`config.mk`:
```
export PLATFORM = asap7
export DESIGN_NAME = mult_seq_ctrl
export DESIGN_NICKNAME = d
export VERILOG_FILES = /design/src/rtl/mult_ctrl_pkg.sv /design/src/rtl/mult_bit_counter.sv /design/src/rtl/mult_seq_ctrl.sv
export SDC_FILE = /design/constraint.sdc
export NUM_CORES = 1
export LEC_CHECK = 0
export BUFFER_PORTS_ARGS = -buffer_cell BUFx4_ASAP7_75t_R
export CORE_AREA = 1 1 5.1 5.3
export CORNER = TC
export CTS_BUF_LIST = BUFx8_ASAP7_75t_R
export DETAILED_ROUTE_END_ITERATION = 8
export DIE_AREA = 0 0 6.1 6.3
export PLACE_DENSITY = 0.55
export SYNTH_ARGS = -nofsm -noshare
export SYNTH_HDL_FRONTEND = slang
export SYNTH_HIERARCHICAL = 1
export SYNTH_MINIMUM_KEEP_SIZE = 0
export SYNTH_SLANG_ARGS = --single-unit
```
`constraint.sdc`:
```
# times in ps, capacitances in fF
create_clock -name clk -period 240 [get_ports clk]
set_clock_uncertainty 15 [all_clocks]
set_input_delay 12 -clock clk [delete_from_list [all_inputs] [get_ports clk]]
set_output_delay 12 -clock clk [all_outputs]
set_load 1 [all_outputs]
```
`src/rtl/mult_ctrl_pkg.sv`:
```
// mult_ctrl_pkg: shared state encoding and sizing for the multiplier sequencer
package mult_ctrl_pkg;
   localparam int DW_DEF = 8;
   localparam int CW_DEF = $clog2(DW_DEF + 1);
   typedef enum logic [1:0] {IDLE, LOAD, RUN, DONE} state_t;
   typedef logic [CW_DEF-1:0] count_t;
endpackage

```
`src/rtl/mult_bit_counter.sv`:
```
// mult_bit_counter: iteration counter with clear priority and terminal flag at DW-1
module mult_bit_counter #(
   parameter int DW = 8,
   parameter int CW = $clog2(DW + 1)
) (
   input  logic          clk,
   input  logic          rst_n,
   input  logic          clr,
   input  logic          en,
   output logic [CW-1:0] count,
   output logic          term
);
   always_ff @(posedge clk)
      if (!rst_n || clr) count <= '0;
      else if (en) count <= count + 1'b1;
   assign term = count == CW'(DW - 1);
endmodule

```
`src/rtl/mult_seq_ctrl.sv`:
```
// mult_seq_ctrl: shift-add multiplier sequencer; EARLY_DONE_EN ends a run once the multiplier is exhausted
module mult_seq_ctrl
   import mult_ctrl_pkg::*;
#(
   parameter int DW = DW_DEF,
   parameter int CW = $clog2(DW + 1)
) (
   input  logic          clk,
   input  logic          rst_n,
   input  logic          i_start,
   input  logic          i_clear,
   input  logic          i_mplr_lsb,
   input  logic          i_mplr_zero,
   output logic          o_load,
   output logic          o_add,
   output logic          o_shift,
   output logic          o_busy,
   output logic          o_stop,
   output logic [CW-1:0] o_count
);
   state_t state_q, state_n;
   logic start_q, rise, run, zero_stop, term, clr;
   // start_q resets high so a start held through reset release is not an edge
   always_ff @(posedge clk)
      if (!rst_n) begin
         state_q <= IDLE;
         start_q <= 1'b1;
      end else begin
         state_q <= state_n;
         start_q <= i_start;
      end
   assign rise = i_start & ~start_q;
   assign run  = state_q == RUN;
`ifdef EARLY_DONE_EN
   assign zero_stop = run & i_mplr_zero;
`else
   logic unused;
   assign unused    = i_mplr_zero;
   assign zero_stop = 1'b0;
`endif
   always_comb begin
      state_n = state_q;
      case (state_q)
         IDLE:    state_n = i_clear ? IDLE : rise ? LOAD : IDLE;
         LOAD:    state_n = i_clear ? IDLE : RUN;
         RUN:     state_n = i_clear ? IDLE : (zero_stop || term) ? DONE : RUN;
         DONE:    state_n = i_clear ? IDLE : rise ? LOAD : DONE;
         default: state_n = IDLE;
      endcase
   end
   assign o_load  = state_q == LOAD;
   assign o_busy  = o_load | run;
   assign o_stop  = state_q == DONE;
   assign o_shift = run & ~zero_stop;
   assign o_add   = o_shift & i_mplr_lsb;
   assign clr     = i_clear | (state_n == LOAD);
   mult_bit_counter #(.DW(DW), .CW(CW)) u_cnt (
      .clk  (clk),
      .rst_n(rst_n),
      .clr  (clr),
      .en   (o_shift),
      .count(o_count),
      .term (term)
   );
endmodule

```
==> results of run 1 <==
==> cell usage after synthesis (all sizes together) <==
cell type | n | area share (%)
INV | 10 | 8.0
DFFHQN | 7 | 37
AND2 | 4 | 6.4
NAND2 | 4 | 6.4
AND3 | 3 | 5.1
AO21 | 3 | 4.8
NOR2 | 3 | 5.9
OR3 | 3 | 4.8
AND4 | 2 | 4.0
OA211 | 2 | 4.3
OAI21 | 2 | 4.3
BUF | 1 | 2.7
OA21 | 1 | 1.9
OR2 | 1 | 1.6
XOR2 | 1 | 2.9
==> what timing repair did <==
item,in CTS,in global routing
setup buffers,0,0
hold buffers,4,0
endpoints found under the hold margin,3,0
==> power by group through the flow <==
stage               Clock [mW]  Combinational, mW  Sequential [mW]
floorplan                    0            0.00379           0.0364
global route            0.0601            0.00797           0.0356
global placement             0            0.00675           0.0364
finish                  0.0577            0.00760           0.0356
detailed placement           0            0.00675           0.0364
CTS                     0.0582            0.00764           0.0356
==> how the worst max path moves through the flow <==
stage	depth (start not counted)	slack [ps]	startpoint	endpoint
detailed placement	5	25	state_q[1]	u_cnt/count[0]
finish	4	25	state_q[0]	o_load
CTS	4	25	state_q[0]	o_load
global placement	5	25	state_q[1]	u_cnt/count[0]
global route	5	21	state_q[1]	u_cnt/count[0]
floorplan	5	13	state_q[1]	u_cnt/count[0]
==> cell families (layout without fill, tap and decap cells) <==
group / count (synthesis) / count (layout) / synth area share [%]
DFF: 7 / 7 / 37.2
and+or+nand+nor: 20 / 20 / 34.0
AOI/OAI and AO/OA: 8 / 8 / 15.2
buffers and inverters: 11 / 33 / 10.6
xor gates and xnor gates: 1 / 1 / 2.93
==> cells in the final DEF, fill, tap and decap left out <==
master and instances:
BUFx4 13, INVx1 11, DFFHQNx1 7, AND2x2 4
NAND2x1 4, BUFx2 4, AO21x1 3, OR3x1 3
BUFx8 3, AND3x1 2, OAI21x1 2, BUFx3 2
NOR2x1 2, OA211x2 2, NOR2x2 1, XOR2x2 1
AND4x2 1, OR2x2 1, AND4x1 1, OA21x2 1
AND3x2 1
==> layer usage <==
layer	track usage, %	up-vias	share of wire, %
M7	0	-	0
M6	0	0	0
M5	3.26	0	8.2
M4	2.64	11	9.2
M3	6.43	16	44
M2	6.59	221	38
M1	-	193	-
==> state kept, by name, indices dropped and copies added, names as in the netlist <==
name	count
u_cnt/count	4
start_q	1
state_q	2
==> layout make-up <==
type,instances,area (um^2),area share (%)
timing repair buffer,19,1.79,20.9
sequential,7,2.04,23.8
multi-input combinational,29,2.86,33.3
tap,30,0.875,10.2
inverter,10,0.437,5.10
clock buffer,3,0.525,6.12
clock inverter,1,0.0437,0.510
==> stage by stage <==
step           cell area, um^2  std cells  hold WS, ps  power, mW  setup slack, ps
2_1_floorplan             5.48         47       -0.239     0.0402             12.9
3_3_place_gp              7.71         91         28.9     0.0432             24.6
3_5_place_dp              7.71         91         29.6     0.0432             24.8
4_1_cts                   8.57         99         2.78      0.101             24.5
5_1_grt                   8.57         99         3.69      0.104             21.5
6_report                  8.57         99         3.22      0.101             25.0
==> worst register-to-register path: cells and delay by family, from the launching register on <==
family | cells | stage delay (ps)
buf+inv | 1 | 18
flops | 1 | 62
simple gates | 4 | 108
==> results.ini, run 1 <==
[outcome]
status=finished clean

[sta]
period_needed_ps=215
setup_viol=0
fmax_mhz=4650
relSlewSlack_pct=87.7
slew_viol_final=0
fin_crit_sh_pct=89.6
rsz0062_at_grt=false
finalSetupTns_ps=0
finalHoldViolCount=0
worstMarginPinSlew_ps=39.2

[power]
p_per_area_nw_per_um2=11800
irDropWorstVdd_uv=2790
combPwrFrac_pct=7.5
seq_power_share_pct=35.3
power_leakage_nw=8.91
switching_share_pct=17.9
power_switching_mw=0.0181
p_int_mw=0.0828
clkPwrFrac_pct=57.2

[floorplanning]
dieWidth_um=6.10
core_area_um2=16.4
die-area_um2=38.4
die_h_um=6.30
ioPinCount=15
row_count=15
start_util_pct=33.4

[routing]
firstDrtPassIters=2
m2Wirelength_um=37
dr_total_vias=441
wl_m3_um=43
initialDrtViolationCount=4
wl_m4_um=9
ant_nets=0
wl_per_cell_um=0.990
drcViolationCount=0
post_drt_via_cell_ratio=4.45
routed_wirelength_um=98

[placement]
io_buffers=13
hpwl_um=79.8
place_congestion=0.500

[clock_tree]
clkSlewWorstSetupHoldPaths_ps=10
cts-root-buf=BUFx8
htreeDepth=1
clock-sinks=7
cts_tree=done
clock_path_buffers=2
cts_made_buffers=3
clk_latency_ps=41
post_cts_resized=0

[setup_path]
r2r_end=state_q[0]
crit_chain=BUFx3 -> INVx1 -> AND2x2 -> BUFx4
crit_type=flop to output port
ff2ff_setup_slack_ps=27
setup.worst_path.end_class=output port
ff2ff_path_depth=5
critPathTopFamily=buffers and inverters
path_buf_inv=3
cp_slowest_cell=DFFHQNx1
critPathArrivalTime_ps=188
worst_setup_path_start_kind=flop
crit_path_max_fanout=5
required_ps=213
r2r_start=u_cnt/count[0]
slowest_delay_ps=59

[min_path]
holdCritStartpoint=rst_n
min_path_cells=3
min_path_type=input pin to flop
worstHoldEndpoint=state_q[1]

[logic_synthesis]
avgSynthCellArea_um2=0.117
synth_fp_nets=53
synth_seq_area_share_pct=37.2
yosys_warnings=33
ys_ff_latch=7
synthCells=47
synth_area_um2=5.48
ys_types=18

[layout]
nNetsFinal=76
n_antenna_cell=0
drive_gt1_share_pct=49.3
area_growth_pct=56.4
post-route-util_pct=52.3
fillers=105

[job]
cap_violations=0

[global_route]
grt_use_total_pct=3.77
overflow=0
grt_max_degree=7
grt_pass1_vias=448
grt_pass1_wl_um=173

No activity file was read; power rests on OpenSTA's default activity.
==> run 2: changes to the inputs <==
--- a/config.mk
+++ b/config.mk
@@ -6,12 +6,14 @@
 export NUM_CORES = 1
 export LEC_CHECK = 0
 export BUFFER_PORTS_ARGS = -buffer_cell BUFx4_ASAP7_75t_R
+export CELL_PAD_IN_SITES_DETAIL_PLACEMENT = 0
+export CELL_PAD_IN_SITES_GLOBAL_PLACEMENT = 1
 export CORE_AREA = 1 1 5.1 5.3
 export CORNER = TC
 export CTS_BUF_LIST = BUFx8_ASAP7_75t_R
 export DETAILED_ROUTE_END_ITERATION = 8
 export DIE_AREA = 0 0 6.1 6.3
-export PLACE_DENSITY = 0.55
+export PLACE_DENSITY_LB_ADDON = 0.1
 export SYNTH_ARGS = -nofsm -noshare
 export SYNTH_HDL_FRONTEND = slang
 export SYNTH_HIERARCHICAL = 1
==> results.ini, run 2 (synthesis results as in run 1) <==
[floorplanning]
start_util_pct=33.4
die_h_um=6.30
ioPinCount=15
dieWidth_um=6.10
core_area_um2=16.4
die-area_um2=38.4
row_count=15

[layout]
fillers=90
final_cell_mix=BUFx4 (13), INVx1 (11), DFFHQNx1 (7)
top_register=u_cnt/count
nNetsFinal=76
drive_gt1_share_pct=49.3
largest_registers=u_cnt/count: 4 flops, state_q: 2 flops, start_q: 1 flops
final_common_cell=BUFx4
n_antenna_cell=0
largest_reg_flops=4
area_growth_pct=56.4
final_cells=99

[power]
p_total_mw=0.101
irDropWorstVdd_uv=3560
power_leakage_nw=8.91
p_per_area_nw_per_um2=11700

[setup_path]
required_ps=213
crit_type=flop to output port
worst_setup_path_start_kind=flop
setup.worst_path.end_class=output port
ff2ff_path_depth=5
crit_path_max_fanout=4
critPathArrivalTime_ps=190

[routing]
wl_per_cell_um=0.980
ant_nets=0
post_drt_via_cell_ratio=4.67
initialDrtViolationCount=0
drcViolationCount=0
dr_total_vias=462
routed_wirelength_um=97
firstDrtPassIters=1

[clock_tree]
cts-root-buf=BUFx8
cts_made_buffers=3
clkSlewWorstSetupHoldPaths_ps=10
post_cts_resized=0
cts_tree=done
clock_path_buffers=2
clk_latency_ps=41
cts_setup_buffers=0
htreeDepth=1
clock-sinks=7

[global_route]
grt_use_total_pct=3.31
grt_max_degree=7
grt_pass1_vias=428
grt_pass1_wl_um=160
overflow=0

[sta]
period_needed_ps=217
worstMarginPinSlew_ps=40.8
finalHoldViolCount=0
finalSetupTns_ps=0
rsz0062_at_grt=false
slew_viol_final=0
fmax_mhz=4610
fin_crit_sh_pct=90.4
relSlewSlack_pct=87.2
setup_viol=0

[outcome]
status=finished clean

[placement]
dp_cells=91
place_congestion=0.483
io_buffers=13
hpwl_um=80

[min_path]
min_path_type=input pin to flop
min_path_cells=3

[job]
cap_violations=0

run 2: worst max-delay path: stages, from the launching register on:
cell and delay, ps:
DFFHQNx1 62, BUFx3 30, INVx1 12, AND2x2 20, BUFx4 25
run 2: report_power, final:
| group | switching (mW) | internal (mW) |
|---|---|---|
| Clock | 0.0146 | 0.0429 |
| Combinational | 0.00294 | 0.00466 |
| Sequential | 0.000335 | 0.0353 |
run 2: final timing paths:
| path | start | to | slack (ps) |
|---|---|---|---|
| worst max-delay path | state_q[0] | o_load | 23 |
| worst min-delay path | rst_n | state_q[1] | 3 |
| worst max register to register | u_cnt/count[0] | state_q[0] | 24 |
| worst min register to register | u_cnt/count[3] | u_cnt/count[3] | 57 |
run 2: stage by stage:
| stage | cell area, um^2 | hold WS [ps] | setup slack (ps) | utilization [%] |
|---|---|---|---|---|
| floorplan | 5.48 | -0.239 | 12.9 | - |
| global placement | 7.71 | 29.1 | 24.8 | 47.0 |
| detailed placement | 7.71 | 29.2 | 26.0 | 47.0 |
| CTS | 8.57 | 3.06 | 22.1 | 52.3 |
| global route | 8.57 | 3.72 | 16.6 | 52.3 |
| finish | 8.57 | 3.11 | 23.1 | 52.3 |
run 2: routing by layer:
| metal | routed length, um | global-route usage, % | share of wire (%) | vias up |
|---|---|---|---|---|
| M7 | 0 | 0 | 0 | - |
| M6 | 0 | 0 | 0 | 0 |
| M5 | 4 | 1.63 | 4.1 | 0 |
| M4 | 10 | 2.41 | 10 | 8 |
| M3 | 40 | 5.61 | 41 | 16 |
| M2 | 41 | 6.88 | 42 | 244 |
| M1 | - | - | - | 194 |
run 2: area by class of cell:
class / count / area, um^2 / share of cell area [%]
multi-input cells: 29 / 2.86 / 33.3
clock buffers: 3 / 0.525 / 6.12
clock inverters: 1 / 0.0437 / 0.510
inverters: 10 / 0.437 / 5.10
repair buffers: 19 / 1.79 / 20.9
flip-flops and latches: 7 / 2.04 / 23.8
well taps: 30 / 0.875 / 10.2
run 2: timing repair:
action	in CTS	in global routing
hold buffers	4	0
endpoints found under the hold margin	3	0
setup endpoints to repair	0	0
